Note: the PDK is modified. The flow below ran on ASAP7 with modified .lib files, in which the cells' delays, pin capacitances and power were randomly rescaled. The results are therefore not those of the original ASAP7. The other PDK files (.lef, .gds, wire RC) are unchanged.

File: src/rtl/alu_cmd_ctrl.sv
// Byte-serial command front end for a 16-bit ALU: collects operands and a
// function code, strobes the ALU, then returns the 24-bit result MSB first.
// Optional: define ALU_CMD_TIMEOUT_EN to abandon frames stalled for 256 cycles.
module alu_cmd_ctrl (
    input  logic        clk,
    input  logic        rst_n,
    input  logic [7:0]  rx_data,
    input  logic        rx_valid,
    output logic [15:0] a,
    output logic [15:0] b,
    output logic [3:0]  alu_fun,
    output logic        alu_en,
    input  logic [16:0] alu_out,
    output logic [7:0]  tx_data,
    output logic        tx_valid,
    input  logic        tx_ready,
    output logic        busy,
    output logic        rx_drop
);

    localparam logic [3:0] S_IDLE    = 4'd0;
    localparam logic [3:0] S_GET_AH  = 4'd1;
    localparam logic [3:0] S_GET_AL  = 4'd2;
    localparam logic [3:0] S_GET_BH  = 4'd3;
    localparam logic [3:0] S_GET_BL  = 4'd4;
    localparam logic [3:0] S_GET_FUN = 4'd5;
    localparam logic [3:0] S_EXEC    = 4'd6;
    localparam logic [3:0] S_WAIT    = 4'd7;
    localparam logic [3:0] S_TX2     = 4'd8;
    localparam logic [3:0] S_TX1     = 4'd9;
    localparam logic [3:0] S_TX0     = 4'd10;

    localparam logic [7:0] CMD_FULL  = 8'hCC;
    localparam logic [7:0] CMD_REUSE = 8'hDD;

    logic [3:0]  state_q,    state_d;
    logic [15:0] a_q,        a_d;
    logic [15:0] b_q,        b_d;
    logic [3:0]  fun_q,      fun_d;
    logic [23:0] result_q,   result_d;
    logic [7:0]  tx_data_q,  tx_data_d;
    logic        tx_valid_q, tx_valid_d;
    logic        alu_en_q,   alu_en_d;
    logic        busy_q,     busy_d;
    logic        rx_drop_q,  rx_drop_d;

`ifdef ALU_CMD_TIMEOUT_EN
    logic [7:0]  idle_cnt_q, idle_cnt_d;
    logic        in_get;
`endif

    always_comb begin
        // NOTE: every variable gets a hold default first so no path can infer a latch.
        state_d   = state_q;
        a_d       = a_q;
        b_d       = b_q;
        fun_d     = fun_q;
        result_d  = result_q;
        rx_drop_d = rx_drop_q;

        case (state_q)
            S_IDLE: begin
                if (rx_valid) begin
                    if (rx_data == CMD_FULL) begin
                        state_d = S_GET_AH;
                    end else if (rx_data == CMD_REUSE) begin
                        state_d = S_GET_FUN;
                    end
                end
            end
            S_GET_AH: begin
                if (rx_valid) begin
                    a_d[15:8] = rx_data;
                    state_d   = S_GET_AL;
                end
            end
            S_GET_AL: begin
                if (rx_valid) begin
                    a_d[7:0] = rx_data;
                    state_d  = S_GET_BH;
                end
            end
            S_GET_BH: begin
                if (rx_valid) begin
                    b_d[15:8] = rx_data;
                    state_d   = S_GET_BL;
                end
            end
            S_GET_BL: begin
                if (rx_valid) begin
                    b_d[7:0] = rx_data;
                    state_d  = S_GET_FUN;
                end
            end
            S_GET_FUN: begin
                if (rx_valid) begin
                    fun_d   = rx_data[3:0];
                    state_d = S_EXEC;
                end
            end
            S_EXEC: begin
                state_d = S_WAIT;
            end
            S_WAIT: begin
                result_d = {7'b0, alu_out};
                state_d  = S_TX2;
            end
            S_TX2: begin
                if (tx_valid_q && tx_ready) state_d = S_TX1;
            end
            S_TX1: begin
                if (tx_valid_q && tx_ready) state_d = S_TX0;
            end
            S_TX0: begin
                if (tx_valid_q && tx_ready) state_d = S_IDLE;
            end
            default: begin
                state_d = S_IDLE;
            end
        endcase

        // Bytes arriving while a command is in flight are lost; remember that.
        if (rx_valid && (state_q >= S_EXEC) && (state_q <= S_TX0)) begin
            rx_drop_d = 1'b1;
        end

`ifdef ALU_CMD_TIMEOUT_EN
        in_get     = (state_q >= S_GET_AH) && (state_q <= S_GET_FUN);
        idle_cnt_d = 8'd0;
        if (in_get && !rx_valid) begin
            if (idle_cnt_q == 8'hFF) begin
                state_d = S_IDLE;
            end else begin
                idle_cnt_d = idle_cnt_q + 8'd1;
            end
        end
`endif

        // Outputs are registered from the next state so they are glitch-free.
        alu_en_d   = (state_d == S_EXEC);
        busy_d     = (state_d != S_IDLE);
        tx_valid_d = (state_d == S_TX2) || (state_d == S_TX1) || (state_d == S_TX0);
        case (state_d)
            S_TX2:   tx_data_d = result_d[23:16];
            S_TX1:   tx_data_d = result_d[15:8];
            S_TX0:   tx_data_d = result_d[7:0];
            default: tx_data_d = tx_data_q;
        endcase
    end

    // NOTE: sequential state uses non-blocking assignments so all registers update together.
    always_ff @(posedge clk or negedge rst_n) begin
        if (!rst_n) begin
            state_q    <= S_IDLE;
            a_q        <= '0;
            b_q        <= '0;
            fun_q      <= '0;
            result_q   <= '0;
            tx_data_q  <= '0;
            tx_valid_q <= 1'b0;
            alu_en_q   <= 1'b0;
            busy_q     <= 1'b0;
            rx_drop_q  <= 1'b0;
        end else begin
            state_q    <= state_d;
            a_q        <= a_d;
            b_q        <= b_d;
            fun_q      <= fun_d;
            result_q   <= result_d;
            tx_data_q  <= tx_data_d;
            tx_valid_q <= tx_valid_d;
            alu_en_q   <= alu_en_d;
            busy_q     <= busy_d;
            rx_drop_q  <= rx_drop_d;
        end
    end

`ifdef ALU_CMD_TIMEOUT_EN
    always_ff @(posedge clk or negedge rst_n) begin
        if (!rst_n) begin
            idle_cnt_q <= '0;
        end else begin
            idle_cnt_q <= idle_cnt_d;
        end
    end
`endif

    assign a        = a_q;
    assign b        = b_q;
    assign alu_fun  = fun_q;
    assign alu_en   = alu_en_q;
    assign tx_data  = tx_data_q;
    assign tx_valid = tx_valid_q;
    assign busy     = busy_q;
    assign rx_drop  = rx_drop_q;

endmodule

File: config.mk
export PLATFORM = asap7
export DESIGN_NAME = alu_cmd_ctrl
export DESIGN_NICKNAME = d
export VERILOG_FILES = /design/src/rtl/alu_cmd_ctrl.sv
export SDC_FILE = /design/constraint.sdc
export NUM_CORES = 1
export LEC_CHECK = 0
export BUFFER_PORTS_ARGS = -buffer_cell BUFx4_ASAP7_75t_R
export CAP_MARGIN = 10
export CORE_ASPECT_RATIO = 0.9
export CORE_MARGIN = 1
export CORE_UTILIZATION = 45
export CORNER = TC
export DETAILED_ROUTE_END_ITERATION = 12
export PLACE_DENSITY = 0.74
export SLEW_MARGIN = 20
export SYNTH_ARGS = -nofsm -noshare
export SYNTH_HDL_FRONTEND = slang
export SYNTH_SLANG_ARGS = --single-unit
export TC_NLDM_LIB_FILES = /design/modified/asap7sc7p5t_AO_RVT_TT_nldm_211120.lib /design/modified/asap7sc7p5t_INVBUF_RVT_TT_nldm_220122.lib /design/modified/asap7sc7p5t_OA_RVT_TT_nldm_211120.lib /design/modified/asap7sc7p5t_SIMPLE_RVT_TT_nldm_211120.lib /design/modified/asap7sc7p5t_SEQ_RVT_TT_nldm_220123.lib
File: constraint.sdc
# times in ps, capacitances in fF
create_clock -name clk -period 640 [get_ports clk]
set_clock_uncertainty 15 [all_clocks]
set_input_delay 128 -clock clk [delete_from_list [all_inputs] [get_ports clk]]
set_output_delay 128 -clock clk [all_outputs]
set_load 5 [all_outputs]
File: asap7_excerpts/config.mk
# From asap7/config.mk (excerpt)
# The design's config.mk overrides what is set with ?=.
export DONT_USE_CELLS          = *x1p*_ASAP7* *xp*_ASAP7*
export DONT_USE_CELLS          += SDF* ICG*
export IO_PLACER_H             ?= M4
export IO_PLACER_V             ?= M5
export PLACE_DENSITY ?= 0.60
export MIN_ROUTING_LAYER       ?= M2
export MIN_CLK_ROUTING_LAYER   ?= M4
export MAX_ROUTING_LAYER       ?= M7
File: asap7_excerpts/tech.lef
# From asap7/lef/asap7_tech_1x_201209.lef (excerpt)
LAYER M1
  TYPE ROUTING ;
  DIRECTION VERTICAL ;
  PITCH 0.036 ;
  WIDTH 0.018 ;
END M1
LAYER M2
  TYPE ROUTING ;
  DIRECTION HORIZONTAL ;
  WIDTH 0.018 ;
  PITCH 0.045 0.036 ;
END M2
LAYER M3
  TYPE ROUTING ;
  DIRECTION VERTICAL ;
  PITCH 0.036 ;
  WIDTH 0.018 ;
END M3
LAYER M4
  TYPE ROUTING ;
  DIRECTION HORIZONTAL ;
  PITCH 0.048 ;
  WIDTH 0.024 ;
END M4
LAYER M5
  TYPE ROUTING ;
  DIRECTION VERTICAL ;
  PITCH 0.048 ;
  WIDTH 0.024 ;
END M5
LAYER M6
  TYPE ROUTING ;
  DIRECTION HORIZONTAL ;
  PITCH 0.064 ;
  WIDTH 0.032 ;
END M6
LAYER M7
  TYPE ROUTING ;
  DIRECTION VERTICAL ;
  PITCH 0.064 ;
  WIDTH 0.032 ;
  TYPE ROUTING ;
  DIRECTION VERTICAL ;
END M7
# From asap7/lef/asap7sc7p5t_28_R_1x_220121a.lef (excerpt)
SITE asap7sc7p5t
  CLASS CORE ;
  SIZE 0.054 BY 0.270 ;
END asap7sc7p5t
File: asap7_excerpts/setRC.tcl
# From asap7/setRC.tcl (excerpt)
# Resistance in kohm and capacitance in fF, per um of wire. Final timing uses extracted values instead.
set_layer_rc -layer M2 -resistance 4.62311E-02 -capacitance 1.84542E-01
set_layer_rc -layer M3 -resistance 3.63251E-02 -capacitance 1.53955E-01
set_layer_rc -layer M4 -resistance 2.03083E-02 -capacitance 1.89434E-01
set_layer_rc -layer M5 -resistance 1.93005E-02 -capacitance 1.71593E-01
set_layer_rc -layer M6 -resistance 1.18619E-02 -capacitance 1.76146E-01
set_layer_rc -layer M7 -resistance 1.25311E-02 -capacitance 1.47030E-01
set_wire_rc -signal -resistance 3.23151E-02 -capacitance 1.73323E-01
set_wire_rc -clock -resistance 5.13971E-02 -capacitance 1.44549E-01
File: asap7_excerpts/modified/cells.lib
/* modified .lib: these are not the original PDK's values */
/* Excerpt of the modified library that the flow read. Cells: for some kinds of gate, the type with
   the most instances after synthesis (run 1). Some cells of the worst setup path after layout (run
   1) are included. Delay tables are given for some arcs of that path, cut to the rows and columns
   near its slews and loads. The other tables are samples, cut to their first index points. Units
   and nominal conditions, the same in each file, are given once. Everything else is left out. */
/* /design/modified/asap7sc7p5t_AO_RVT_TT_nldm_211120.lib (modified) */
library (asap7sc7p5t_AO_RVT_TT_nldm_211120) {
  delay_model : table_lookup;
  capacitive_load_unit (1,ff);
  leakage_power_unit : "1pW";
  time_unit : "1ps";
  voltage_unit : "1V";
  nom_voltage : 0.7;
  lu_table_template (delay_template_7x7_x1) {
    variable_1 : input_net_transition;
    variable_2 : total_output_net_capacitance;
  }
  power_lut_template (power_template_7x7_x1) {
    variable_1 : input_transition_time;
    variable_2 : total_output_net_capacitance;
  }
  cell (AO21x1_ASAP7_75t_R) {
    area : 0.08748;
    leakage_power () {
      value : 177.146;
    }
    pin (Y) {
      direction : output;
      function : "(A1 * A2) + (B)";
      timing () {
        related_pin : "A1";
        timing_sense : positive_unate;
        timing_type : combinational;
        cell_rise (delay_template_7x7_x1) {
          index_1 ("5, 10");
          index_2 ("0.72, 1.44, 2.88");
          values ( \
            "13.4628, 16.1052, 20.9067", \
            "14.3574, 16.9985, 21.7956" \
          );
        }
      }
      internal_power () {
        related_pin : "B";
        when : "(!A1 * !A2)";
        rise_power (power_template_7x7_x1) {
          index_1 ("5, 10");
          index_2 ("0.72, 1.44, 2.88");
          values ( \
            "0.0555896, 0.0578193, 0.0596448", \
            "0.0533016, 0.0554053, 0.0572979" \
          );
        }
      }
    }
    pin (A1) {
      direction : input;
      capacitance : 0.583826;
      rise_capacitance : 0.583826;
      fall_capacitance : 0.574853;
    }
    pin (A2) {
      direction : input;
      capacitance : 0.598521;
      rise_capacitance : 0.598521;
      fall_capacitance : 0.59809;
    }
    pin (B) {
      direction : input;
      capacitance : 0.599274;
      rise_capacitance : 0.592735;
      fall_capacitance : 0.599274;
    }
  }
}
/* /design/modified/asap7sc7p5t_INVBUF_RVT_TT_nldm_220122.lib (modified) */
library (asap7sc7p5t_INVBUF_RVT_TT_nldm_211120) {
  lu_table_template (delay_template_7x7_x1) {
    variable_1 : input_net_transition;
    variable_2 : total_output_net_capacitance;
  }
  cell (BUFx3_ASAP7_75t_R) {
    area : 0.08748;
    leakage_power () {
      value : 274.212;
    }
    pin (Y) {
      direction : output;
      function : "A";
    }
    pin (A) {
      direction : input;
      capacitance : 0.509968;
      rise_capacitance : 0.509968;
      fall_capacitance : 0.509948;
    }
  }
  cell (BUFx4_ASAP7_75t_R) {
    area : 0.10206;
    pin (Y) {
      direction : output;
      function : "A";
      timing () {
        related_pin : "A";
        timing_sense : positive_unate;
        timing_type : combinational;
        cell_fall (delay_template_7x7_x1) {
          index_1 ("40, 80");
          index_2 ("2.88, 5.76");
          values ( \
            "52.9198, 57.8609", \
            "69.3191, 74.5683" \
          );
        }
      }
    }
    pin (A) {
      direction : input;
      capacitance : 0.436388;
      rise_capacitance : 0.436388;
      fall_capacitance : 0.436261;
    }
  }
  cell (INVx1_ASAP7_75t_R) {
    area : 0.04374;
    leakage_power () {
      value : 105.387;
    }
    pin (Y) {
      direction : output;
      function : "!A";
    }
    pin (A) {
      direction : input;
      capacitance : 0.644725;
      rise_capacitance : 0.644725;
      fall_capacitance : 0.644433;
    }
  }
  cell (INVx2_ASAP7_75t_R) {
    area : 0.05832;
    pin (Y) {
      direction : output;
      function : "!A";
      timing () {
        related_pin : "A";
        timing_sense : negative_unate;
        timing_type : combinational;
        cell_fall (delay_template_7x7_x1) {
          index_1 ("80, 160, 320");
          index_2 ("2.88, 5.76");
          values ( \
            "19.2411, 27.418", \
            "25.3153, 36.4628", \
            "32.7038, 48.3723" \
          );
        }
      }
    }
    pin (A) {
      direction : input;
      capacitance : 1.24052;
      rise_capacitance : 1.24052;
      fall_capacitance : 1.23927;
    }
  }
}
/* /design/modified/asap7sc7p5t_OA_RVT_TT_nldm_211120.lib (modified) */
library (asap7sc7p5t_OA_RVT_TT_nldm_211120) {
  lu_table_template (delay_template_7x7_x1) {
    variable_1 : input_net_transition;
    variable_2 : total_output_net_capacitance;
  }
  cell (OA21x2_ASAP7_75t_R) {
    area : 0.10206;
    leakage_power () {
      value : 288.072;
    }
    pin (Y) {
      direction : output;
      function : "(A1 * B) + (A2 * B)";
      timing () {
        related_pin : "A1";
        timing_sense : positive_unate;
        timing_type : combinational;
        cell_rise (delay_template_7x7_x1) {
          index_1 ("5, 10");
          index_2 ("1.44, 2.88");
          values ( \
            "17.0383, 20.0173", \
            "18.2668, 21.2438" \
          );
        }
      }
    }
    pin (A1) {
      direction : input;
      capacitance : 0.687808;
      rise_capacitance : 0.67846;
      fall_capacitance : 0.687808;
    }
    pin (A2) {
      direction : input;
      capacitance : 0.725265;
      rise_capacitance : 0.724066;
      fall_capacitance : 0.725265;
    }
    pin (B) {
      direction : input;
      capacitance : 0.710091;
      rise_capacitance : 0.710091;
      fall_capacitance : 0.700738;
    }
  }
}
/* /design/modified/asap7sc7p5t_SIMPLE_RVT_TT_nldm_211120.lib (modified) */
library (asap7sc7p5t_SIMPLE_RVT_TT_nldm_211120) {
  lu_table_template (delay_template_7x7_x1) {
    variable_1 : input_net_transition;
    variable_2 : total_output_net_capacitance;
  }
  power_lut_template (power_template_7x7_x1) {
    variable_1 : input_transition_time;
    variable_2 : total_output_net_capacitance;
  }
  cell (AND4x1_ASAP7_75t_R) {
    area : 0.10206;
    leakage_power () {
      value : 228.477;
    }
    pin (Y) {
      direction : output;
      function : "(A * B * C * D)";
      timing () {
        related_pin : "A";
        timing_sense : positive_unate;
        timing_type : combinational;
        cell_rise (delay_template_7x7_x1) {
          index_1 ("5, 10, 20");
          index_2 ("0.72, 1.44");
          values ( \
            "27.4728, 31.776", \
            "28.6503, 32.9903", \
            "31.3763, 35.6748" \
          );
        }
      }
    }
    pin (A) {
      direction : input;
      capacitance : 0.737329;
      rise_capacitance : 0.735894;
      fall_capacitance : 0.737329;
    }
    pin (B) {
      direction : input;
      capacitance : 0.685126;
      rise_capacitance : 0.685126;
      fall_capacitance : 0.67105;
    }
    pin (C) {
      direction : input;
      capacitance : 0.681137;
      rise_capacitance : 0.681137;
      fall_capacitance : 0.664752;
    }
    pin (D) {
      direction : input;
      capacitance : 0.704046;
      rise_capacitance : 0.704046;
      fall_capacitance : 0.687954;
    }
  }
  cell (MAJx2_ASAP7_75t_R) {
    area : 0.13122;
    leakage_power () {
      value : 259.566;
    }
    pin (Y) {
      direction : output;
      function : "(A * B) + (A * C) + (B * C)";
      timing () {
        related_pin : "A";
        timing_sense : positive_unate;
        timing_type : combinational;
        cell_rise (delay_template_7x7_x1) {
          index_1 ("5, 10");
          index_2 ("1.44, 2.88, 5.76");
          values ( \
            "22.0246, 25.9328, 32.5686", \
            "23.5238, 27.4242, 34.0597" \
          );
        }
      }
    }
    pin (A) {
      direction : input;
      capacitance : 0.543832;
      rise_capacitance : 0.543501;
      fall_capacitance : 0.543832;
    }
    pin (B) {
      direction : input;
      capacitance : 1.02622;
      rise_capacitance : 1.01808;
      fall_capacitance : 1.02622;
    }
    pin (C) {
      direction : input;
      capacitance : 0.872699;
      rise_capacitance : 0.872699;
      fall_capacitance : 0.871942;
    }
  }
  cell (NAND2x1_ASAP7_75t_R) {
    area : 0.08748;
    leakage_power () {
      value : 174.26;
    }
    pin (Y) {
      direction : output;
      function : "(!A) + (!B)";
      timing () {
        related_pin : "A";
        timing_sense : negative_unate;
        timing_type : combinational;
        cell_rise (delay_template_7x7_x1) {
          index_1 ("5, 10");
          index_2 ("0.72, 1.44");
          values ( \
            "11.9337, 15.3425", \
            "13.9064, 17.4271" \
          );
        }
      }
    }
    pin (A) {
      direction : input;
      capacitance : 1.21793;
      rise_capacitance : 1.21793;
      fall_capacitance : 1.17338;
    }
    pin (B) {
      direction : input;
      capacitance : 1.21811;
      rise_capacitance : 1.21628;
      fall_capacitance : 1.21811;
    }
  }
  cell (NOR2x1_ASAP7_75t_R) {
    area : 0.08748;
    leakage_power () {
      value : 146.072;
    }
    pin (Y) {
      direction : output;
      function : "(!A * !B)";
      timing () {
        related_pin : "A";
        timing_sense : negative_unate;
        timing_type : combinational;
        cell_rise (delay_template_7x7_x1) {
          index_1 ("5, 10");
          index_2 ("0.72, 1.44");
          values ( \
            "10.6356, 13.8507", \
            "12.3586, 15.5991" \
          );
        }
      }
      internal_power () {
        related_pin : "B";
        rise_power (power_template_7x7_x1) {
          index_1 ("5, 10, 20");
          index_2 ("0.72, 1.44, 2.88");
          values ( \
            "0.184746, 0.188366, 0.190968", \
            "0.178889, 0.18446, 0.186005", \
            "0.174867, 0.177836, 0.181134" \
          );
        }
      }
    }
    pin (A) {
      direction : input;
      capacitance : 1.15156;
      rise_capacitance : 1.1083;
      fall_capacitance : 1.15156;
    }
    pin (B) {
      direction : input;
      capacitance : 1.16976;
      rise_capacitance : 1.16976;
      fall_capacitance : 1.16692;
    }
  }
  cell (OR4x1_ASAP7_75t_R) {
    area : 0.10206;
    leakage_power () {
      value : 106.592;
    }
    pin (Y) {
      direction : output;
      function : "(A) + (B) + (C) + (D)";
      timing () {
        related_pin : "A";
        timing_sense : positive_unate;
        timing_type : combinational;
        cell_rise (delay_template_7x7_x1) {
          index_1 ("5, 10, 20");
          index_2 ("0.72, 1.44, 2.88");
          values ( \
            "15.521, 19.0465, 25.743", \
            "17.4701, 20.979, 27.6817", \
            "20.8222, 24.3332, 31.0446" \
          );
        }
      }
    }
    pin (A) {
      direction : input;
      capacitance : 0.673678;
      rise_capacitance : 0.673678;
      fall_capacitance : 0.669523;
    }
    pin (B) {
      direction : input;
      capacitance : 0.623596;
      rise_capacitance : 0.611414;
      fall_capacitance : 0.623596;
    }
    pin (C) {
      direction : input;
      capacitance : 0.618988;
      rise_capacitance : 0.606843;
      fall_capacitance : 0.618988;
    }
    pin (D) {
      direction : input;
      capacitance : 0.640972;
      rise_capacitance : 0.626915;
      fall_capacitance : 0.640972;
    }
  }
  cell (TIEHIx1_ASAP7_75t_R) {
    area : 0.04374;
    leakage_power () {
      value : 1.7449;
    }
    pin (H) {
      direction : output;
      function : "1";
    }
  }
  cell (XNOR2x2_ASAP7_75t_R) {
    area : 0.16038;
    leakage_power () {
      value : 522.747;
    }
    pin (Y) {
      direction : output;
      function : "(A * B) + (!A * !B)";
      timing () {
        related_pin : "A";
        timing_sense : positive_unate;
        timing_type : combinational;
        when : "B";
        cell_rise (delay_template_7x7_x1) {
          index_1 ("5, 10");
          index_2 ("1.44, 2.88, 5.76");
          values ( \
            "16.9815, 19.8474, 24.769", \
            "17.8769, 20.7424, 25.665" \
          );
        }
      }
    }
    pin (A) {
      direction : input;
      capacitance : 0.865663;
      rise_capacitance : 0.86187;
      fall_capacitance : 0.865663;
    }
    pin (B) {
      direction : input;
      capacitance : 0.83691;
      rise_capacitance : 0.83691;
      fall_capacitance : 0.743835;
    }
  }
}
/* /design/modified/asap7sc7p5t_SEQ_RVT_TT_nldm_220123.lib (modified) */
library (asap7sc7p5t_SEQ_RVT_TT_nldm_220123) {
  lu_table_template (delay_template_7x7) {
    variable_1 : input_net_transition;
    variable_2 : total_output_net_capacitance;
  }
  power_lut_template (passive_power_template_7x1) {
    variable_1 : input_transition_time;
  }
  cell (DFFASRHQNx1_ASAP7_75t_R) {
    area : 0.37908;
    leakage_power () {
      value : 617.508;
    }
    pin (QN) {
      direction : output;
      function : "IQN";
      timing () {
        related_pin : "CLK";
        timing_sense : non_unate;
        timing_type : rising_edge;
        cell_rise (delay_template_7x7) {
          index_1 ("10, 20, 40, 80");
          index_2 ("5.76, 11.52, 23.04");
          values ( \
            "75.9881, 98.81, 142.053", \
            "79.1452, 101.986, 145.082", \
            "84.3886, 107.207, 150.451", \
            "91.8168, 114.652, 157.867" \
          );
        }
      }
    }
    pin (CLK) {
      direction : input;
      capacitance : 0.407351;
      rise_capacitance : 0.407351;
      fall_capacitance : 0.405764;
      internal_power () {
        when : "(!D * !RESETN * !SETN * !QN)";
        rise_power (passive_power_template_7x1) {
          index_1 ("5, 10");
          values ( \
            "0.221622, 0.21921" \
          );
        }
      }
    }
    pin (D) {
      direction : input;
      capacitance : 0.494278;
      rise_capacitance : 0.494278;
      fall_capacitance : 0.491704;
    }
    pin (RESETN) {
      direction : input;
      capacitance : 0.651015;
      rise_capacitance : 0.651015;
      fall_capacitance : 0.648845;
    }
    pin (SETN) {
      direction : input;
      capacitance : 0.949916;
      rise_capacitance : 0.947971;
      fall_capacitance : 0.949916;
    }
    ff (IQN,IQNN) {
      clear : "!SETN";
      clocked_on : "CLK";
      next_state : "!D";
      preset : "!RESETN";
    }
  }
}
(results with the modified .lib)
== The excerpt's cells in the synthesized netlist (run 1) ==
{| class="wikitable"
|+ Cells by type
! cell type !! count !! total area (µm²)
|-
| DFFASRHQNx1 || 75 || 28.431
|-
| INVx1 || 53 || 2.318
|-
| NOR2x1 || 48 || 4.199
|-
| AO21x1 || 45 || 3.937
|-
| OA21x2 || 24 || 2.449
|-
| NAND2x1 || 21 || 1.837
|-
| OR4x1 || 9 || 0.919
|-
| BUFx3 || 9 || 0.787
|-
| AND4x1 || 7 || 0.714
|-
| XNOR2x2 || 2 || 0.321
|-
| INVx2 || 2 || 0.117
|-
| MAJx2 || 1 || 0.131
|-
| BUFx4 || 1 || 0.102
|-
| TIEHIx1 || 1 || 0.044
|-
| types not in the excerpt (21) || 52 || 6.940
|-
| all cells || 350 || 53.246
|}

== Slew, load and delay along the final worst setup path (run 1) ==
Loads are pin plus wire capacitance. Wire resistance can move a delay away from a plain table lookup.

* Path kind: register to output
* Launch clock arrival: 83.8 ps

{| class="wikitable"
|+ Arcs
! cell type !! timing arc !! transitions !! wire delay to the input (ps) !! slew at the input (ps) !! fanout !! output load (fF) !! arc delay (ps) !! arrival at the output (ps)
|-
| DFFASRHQNx1 || CLK -> QN || rise -> rise || 0.0 || 28.8 || 22 || 19.15 || 130.7 || 214.5
|-
| INVx2 || A -> Y || rise -> fall || 3.4 || 175.4 || 7 || 5.62 || 36.8 || 254.7
|-
| BUFx4 || A -> Y || fall -> fall || 0.3 || 45.5 || 1 || 5.64 || 59.2 || 314.2
|}

* Arrival time: 315.8 ps
* Required time: 497.0 ps
* Slack: 181.2 ps

(results with the modified .lib)
==> results of run 1 <==
==> final cells by class <==
class | count | area, µm² | area share, %
inverters | 55 | 2.43 | 3.70
clock inverters | 3 | 0.204 | 0.311
tie cells | 75 | 3.28 | 4.99
repair buffers | 78 | 7.99 | 12.2
multi-input cells | 195 | 19.6 | 29.8
flip-flops and latches | 75 | 28.4 | 43.3
well taps | 74 | 2.16 | 3.28
clock buffers | 13 | 1.66 | 2.53
==> metrics by stage <==
stage | hold slack [ps] | cells | setup WS [ps]
finish | 35.7 | 568 | 181
CTS | 35.7 | 568 | 181
global placement | 37.3 | 551 | 216
floorplan | 35.2 | 424 | 307
detailed placement | 36.9 | 552 | 210
global route | 37.1 | 568 | 169
==> worst reg2reg max path, stage delays in order (launching register included) <==
cell and delay (ps):
DFFASRHQNx1 131, INVx2 40, OR4x1 99, BUFx3 89, NAND2x1 29, OA21x2 20
==> placed cells by master (no fill, tap or decap) <==
master,instances
BUFx3,1
BUFx6f,1
OR4x2,1
OR4x1,9
NAND2x1,21
AOI22x1,7
BUFx4,85
OR2x2,1
DFFASRHQNx1,75
BUFx2,1
AO22x1,3
AO32x1,1
XNOR2x2,2
INVx2,3
OA211x2,1
AND2x4,1
INVx1,53
NOR2x1,48
AND3x1,4
OA22x2,1
MAJx2,1
AO21x1,45
OA21x2,24
AND2x2,2
AO211x2,1
OR3x1,2
BUFx4f,2
AND3x2,1
NOR2x2,1
INVx3,2
AOI21x1,8
TIEHIx1,75
AND5x2,2
BUFx24,1
OA31x2,1
AND4x1,7
==> report_power, final <==
| group | switching (mW) | internal (mW) | total [mW] |
|---|---|---|---|
| clock | 0.0433 | 0.0494 | 0.0927 |
| combinational | 0.197 | 0.146 | 0.342 |
| sequential | 0.0664 | 0.187 | 0.254 |
| total | 0.306 | 0.382 | 0.689 |
==> per-layer routing <==
metal	share of wire, %	global-route usage [%]	wire (µm)
M7	0	0	0
M6	0	0	0
M5	6.8	3.98	67
M4	10	2.05	101
M3	45	13.8	449
M2	38	17.8	371
==> how the worst min path moves through the flow <==
stage	depth (start not counted)	to	slack (ps)	from
global route	1	tx_data[2]	37	tx_data[2]
finish	1	tx_data[2]	36	tx_data[2]
detailed placement	1	tx_data[2]	37	tx_data[2]
CTS	1	tx_data[2]	36	tx_data[2]
global placement	1	tx_data[2]	37	tx_data[2]
floorplan	1	tx_data[1]	35	tx_data[1]
==> cell families (layout without fill, tap and decap cells) <==
logic type,after synthesis,in the layout,share of synthesized area [%]
compound gates,92,92,18.0
xor+xnor,2,2,0.602
fa+ha+maj,1,1,0.246
buf+inv,79,149,9.78
flops,75,75,53.4
other cells,1,75,0.0821
simple gates,100,100,17.9
==> state kept, by name (all words and copies together), names as in the netlist <==
signal and count:
alu_fun 4, a 16, busy 1, tx_data 8, rx_drop 1, alu_en 1, state_q 4, result_q 24
b 16
==> flow_metrics.env, run 1 <==
export IMPL_fin_crit_ps=459
export IMPL_die_x_um=13.5
export IMPL_syn_avg_cell_area_um2=0.152
export IMPL_grt_pass1_vias=3257
export IMPL_crit_path_end_kind="output pin"
export IMPL_drt_iter0_drc=64
export IMPL_rows=37
export IMPL_final_period_utilization_pct=71.7
export IMPL_status="completed"
export IMPL_cts_hold_buf=0
export IMPL_final_area_um2=65.7
export IMPL_tightestPinTransition_ps=211
export IMPL_syn_to_final_growth_pct=23.4
export IMPL_drt_pass1_iterations=3
export IMPL_slowest_delay_ps=131
export IMPL_syn_inst=350
export IMPL_setup_worst_path_start_class="flop"
export IMPL_numPortBuffers=76
export IMPL_syn_area_um2=53.2
export IMPL_grt_pass1_wl_mm=1.59
export IMPL_critical_path_arrival_ps=316
export IMPL_peakVddDrop_v=0.00256
export IMPL_ios=77
export IMPL_setup_tns_ps=0
export IMPL_worst_path_buf_inv=2
export IMPL_die_area_um2=166
export IMPL_leakage_nw=73.7
export IMPL_critical_path_top_delay_family="flip-flops"
export IMPL_cts_sinks=75
export IMPL_setup_viol=0
export IMPL_ys_flop_type="DFFASRHQNx1"
export IMPL_yosysTopAreaCell="DFFASRHQNx1"
export IMPL_slew_headroom_pct=34.1
export IMPL_wirelength_um=989
export IMPL_cts_resized=0
export IMPL_gp_congestion=0.541
export IMPL_rsz0062_at_grt="no"
export IMPL_fin_nets=518
export IMPL_placed_area_um2=63.9
export IMPL_cts_made_buffers=9
export IMPL_drc=0
export IMPL_crit_required_ps=497
export IMPL_netlist_top_cells_count="DFFASRHQNx1 (75), INVx1 (53), NOR2x1 (48)"
export IMPL_r2r_cells=5
export IMPL_slowest_stage="DFFASRHQNx1"
export IMPL_final_util_pct=57.7
export IMPL_diodes=0
export IMPL_synth_area_leaders="DFFASRHQNx1 (53%), NOR2x1 (7.9%), AO21x1 (7.4%)"
export IMPL_synth_distinct_cells=35
export IMPL_worst_setup_path_type="flop to output pin"
export IMPL_cts_root_buf="BUFx4"
export IMPL_ys_seq_area_share_pct=53.4
export IMPL_r2r_start="state_q[3]"
export IMPL_via_per_inst=6.16
export IMPL_timing_rr_end="result_q[8]"
export IMPL_hold_violations=0
export IMPL_rrSetupSlack_ps=202
export IMPL_critPathLaunch="state_q[3]"
export IMPL_wire_per_inst_um=1.74
export IMPL_design_core_area_um2=114
export IMPL_crit_chain="INVx2 > BUFx4"
export IMPL_via_count=3498
export IMPL_yosysWarnings=1
export IMPL_dp_hpwl_um=722
export IMPL_grt_overflow=0
export IMPL_cts_path_max_buffers=2
export IMPL_crit_cells=2
export IMPL_clock_latency_ps=85
export IMPL_grt_use_total_pct=7.57
export IMPL_fillers=587
export IMPL_initial_core_util_pct=46.8
export IMPL_cts_tree="done"
export IMPL_fmax_mhz=2180
export IMPL_grt_max_degree=76
export IMPL_maxSlewViolCount=0
export IMPL_path_max_fanout=22
export IMPL_synthArstFlopShare_pct=100
export IMPL_die_h_um=12.3
export IMPL_htreeDepth=3
export IMPL_post_cts_setup_buffer_count=0
export IMPL_post_synth_top_area_fraction_pct=53.4
export IMPL_drive_gt1_share_pct=27.5
export IMPL_ant_nets=0
export IMPL_synthMostInstantiatedCell="DFFASRHQNx1"
export IMPL_max_cap_viol_count=0
export IMPL_p_total_mw=0.689
export IMPL_endpoint="tx_valid"
export IMPL_worstHoldPathType="flop to flop"
export IMPL_yosys_register_bits=75
export IMPL_clk_pin_slew_ps=30
export IMPL_p_per_area_nw_per_um2=10500
No activity file was read; power rests on OpenSTA's default activity.
==> run 2, diff against run 1 <==
--- a/config.mk
+++ b/config.mk
@@ -5,6 +5,7 @@
 export SDC_FILE = /design/constraint.sdc
 export NUM_CORES = 1
 export LEC_CHECK = 0
+export ABC_AREA = 1
 export BUFFER_PORTS_ARGS = -buffer_cell BUFx4_ASAP7_75t_R
 export CAP_MARGIN = 10
 export CORE_ASPECT_RATIO = 0.9
==> constraint.sdc (replaced) <==
# times in ps, capacitances in fF
create_clock -name clk -period 435 [get_ports clk]
set_clock_uncertainty 15 [all_clocks]
set_input_delay 87 -clock clk [delete_from_list [all_inputs] [get_ports clk]]
set_output_delay 87 -clock clk [all_outputs]
set_load 5 [all_outputs]
(results with the modified .lib)
==> run 2 against run 1 <==
  * Register-to-register slack got worse by 140 ps
  * Flip-flop and latch count unchanged
  * Power increased by 43%
  * Wire length increased by 5.7%
  * Largest cell class unchanged
  * Worst hold slack got worse by 28 ps
  * Combinational power is 56% higher
  * Non-clock buffer count grew 6
  * Critical path type is now flop to flop
  * Via count up 5.9%
  * Critical endpoint is now tx_data[6]
  * Worst setup slack lost 120 ps
  * Die area increased by 4.2%
  * Final cell count grew 7.6%
==> flow_metrics.env, run 2 <==
export IMPL_ys_flop_type="DFFASRHQNx1"
export IMPL_cts_tree="done"
export IMPL_via_count=3706
export IMPL_worstHoldPathType="primary input to async pin"
export IMPL_cts_root_buf="BUFx4"
export IMPL_yosys_register_bits=75
export IMPL_wirelength_mm=1.05
export IMPL_fin_cells=611
export IMPL_wl_m4_um=117
export IMPL_fmax_mhz=2690
export IMPL_die_x_um=13.7
export IMPL_rows=38
export IMPL_max_cap_viol_count=0
export IMPL_grt_overflow=0
export IMPL_drt_pass1_iterations=4
export IMPL_p_total_mw=0.984
export IMPL_synthMostInstantiatedCell="DFFASRHQNx1"
export IMPL_drt_m2_wl_um=389
export IMPL_worst_setup_path_type="flop to flop"
export IMPL_drc=0
export IMPL_synth_distinct_cells=27
export IMPL_timing_rr_end="tx_data[6]"
export IMPL_htreeDepth=3
export IMPL_r2r_start="state_q[3]"
export IMPL_syn_to_final_growth_pct=24.2
export IMPL_grt_use_total_pct=7.62
export IMPL_wire_per_inst_um=1.71
export IMPL_netlist_top_cells_count="DFFASRHQNx1 (75), INVx1 (74), NOR2x1 (52)"
export IMPL_final_period_utilization_pct=85.6
export IMPL_gp_congestion=0.571
export IMPL_via_per_inst=6.07
export IMPL_cts_made_buffers=9
export IMPL_numPortBuffers=76
export IMPL_syn_area_um2=55.9
export IMPL_syn_inst=385
export IMPL_slowest_delay_ps=94
export IMPL_slew_headroom_pct=49.7
export IMPL_die_h_um=12.6
export IMPL_cts_resized=0
export IMPL_crit_path_end_kind="flop"
export IMPL_rrSetupSlack_ps=63
export IMPL_dpl_worst_slack_ps=70.4
export IMPL_grt_max_degree=76
export IMPL_crit_required_ps=488
export IMPL_yosysWarnings=1
export IMPL_path_max_fanout=18
export IMPL_placed_area_um2=66.8
export IMPL_syn_avg_cell_area_um2=0.145
export IMPL_setup_tns_ps=0
export IMPL_fin_crit_ps=372
export IMPL_tightestPinTransition_ps=161
export IMPL_clock_latency_ps=84
export IMPL_dp_hpwl_um=789
export IMPL_drive_gt1_share_pct=23.0
export IMPL_final_util_pct=57.7
export IMPL_critical_path_arrival_ps=426
export IMPL_setup_viol=0
export IMPL_max_flop_register="result_q"
export IMPL_diodes=0
export IMPL_slowest_stage="DFFASRHQNx1"
export IMPL_layout_commonest_cell="BUFx4"
export IMPL_m3_length_um=488
export IMPL_ant_nets=0
export IMPL_grt_pass1_wl_mm=1.71
export IMPL_synth_area_leaders="DFFASRHQNx1 (51%), NOR2x1 (8.1%), AOI21x1 (7.5%)"
export IMPL_cts_sinks=75
export IMPL_p_per_area_nw_per_um2=14200
export IMPL_rsz0062_at_grt="no"
export IMPL_grt_pass1_vias=3506
export IMPL_ios=77
export IMPL_largest_register_ff_count=24
export IMPL_yosysTopAreaCell="DFFASRHQNx1"
export IMPL_design_core_area_um2=120
export IMPL_fin_nets=559
export IMPL_crit_chain="INVx5 > NOR2x2 > AND2x4 > BUFx3 > NOR2x1 > AOI21x1 > OAI21x1 > AOI21x1 > AOI21x1"
export IMPL_final_area_um2=69.4
export IMPL_synthArstFlopShare_pct=100
export IMPL_die_area_um2=173
export IMPL_peakVddDrop_v=0.00439
export IMPL_clk_pin_slew_ps=30
export IMPL_r2r_cells=9
export IMPL_leakage_nw=82.4
export IMPL_setup_slack_ps=62.7
export IMPL_layout_common_cells="BUFx4 (85), DFFASRHQNx1 (75), TIEHIx1 (75)"
export IMPL_initial_core_util_pct=46.5
export IMPL_fillers=633
export IMPL_hold_violations=0
export IMPL_ys_seq_area_share_pct=50.9
export IMPL_cts_path_max_buffers=2
export IMPL_whs_ps=7.86
export IMPL_setup_worst_path_start_class="flop"
export IMPL_maxSlewViolCount=0
export IMPL_status="completed"
export IMPL_drt_iter0_drc=55
export IMPL_placed_cells=592
export IMPL_critPathMostFrequentCell="AOI21x1"
export IMPL_post_synth_top_area_fraction_pct=50.9
run 2: cell types whose count changed after synthesis, sizes merged, moves of 3 or more:
cell | previous run | this run
OR4 | 10 | 0
NAND2 | 21 | 7
AOI21 | 8 | 36
AO21 | 45 | 39
OA21 | 24 | 1
NOR2 | 49 | 53
AND4 | 7 | 0
NAND3 | 0 | 10
INV | 55 | 75
AND3 | 5 | 24
OAI21 | 0 | 10
AO22 | 3 | 0
AND2 | 3 | 19
run 2: logic make-up (layout without fill, tap and decap cells):
| logic type | Yosys count | count (layout) | share of synthesized area [%] |
|---|---|---|---|
| compound gates | 96 | 96 | 18.6 |
| buf+inv | 99 | 175 | 11.1 |
| flops | 75 | 75 | 50.9 |
| other cells | 1 | 75 | 0.0783 |
| simple gates | 114 | 114 | 19.4 |
run 2: cell type report:
type	count	area (µm²)	share of cell area [%]
Clock inverter	3	0.204	0.294
Clock buffer	13	1.66	2.40
Tap cell	76	2.22	3.19
Inverter	75	3.34	4.81
Sequential cell	75	28.4	41.0
Timing Repair Buffer	84	9.03	13.0
Tie cell	75	3.28	4.73
Multi-Input combinational cell	210	21.2	30.6
run 2: what timing repair did:
item                      4_1_cts  5_1_grt
hold buffers                    0        1
setup buffers                   0        0
hold endpoints to repair        0        3
run 2: how the worst max path moves through the flow:
stage | startpoint | slack (ps) | depth (start not counted) | endpoint
3_3_place_gp | state_q[3] | 80 | 9 | tx_data[7]
3_5_place_dp | state_q[3] | 70 | 9 | tx_data[6]
5_1_grt | state_q[3] | 54 | 9 | tx_data[6]
6_report | state_q[3] | 63 | 9 | tx_data[6]
4_1_cts | state_q[3] | 66 | 9 | tx_data[6]
2_1_floorplan | state_q[3] | 127 | 10 | tx_data[7]
run 2: metal layers:
layer	global-route usage, %	part of all wire [%]	vias to the layer above
M5	3.23	4.8	0
M3	13.9	47	271
M2	18.2	37	1954
M6	0	0	0
M7	0	0	-
M4	2.42	11	64
M1	-	-	1417
run 2: worst max-delay path: cells and delay by family (launching register included):
family	cells	cell delay (ps)
AND/OR/NAND/NOR	3	100
flip-flops	1	94
buffers and inverters	2	85
AO/OA/AOI/OAI	4	49
run 2: where the power goes:
| part | switching [mW] | total (mW) | internal [mW] | leakage (nW) |
|---|---|---|---|---|
| Sequential | 0.0531 | 0.314 | 0.261 | 27.3 |
| Combinational | 0.343 | 0.535 | 0.192 | 51.8 |
| Clock | 0.0632 | 0.136 | 0.0727 | 3.28 |
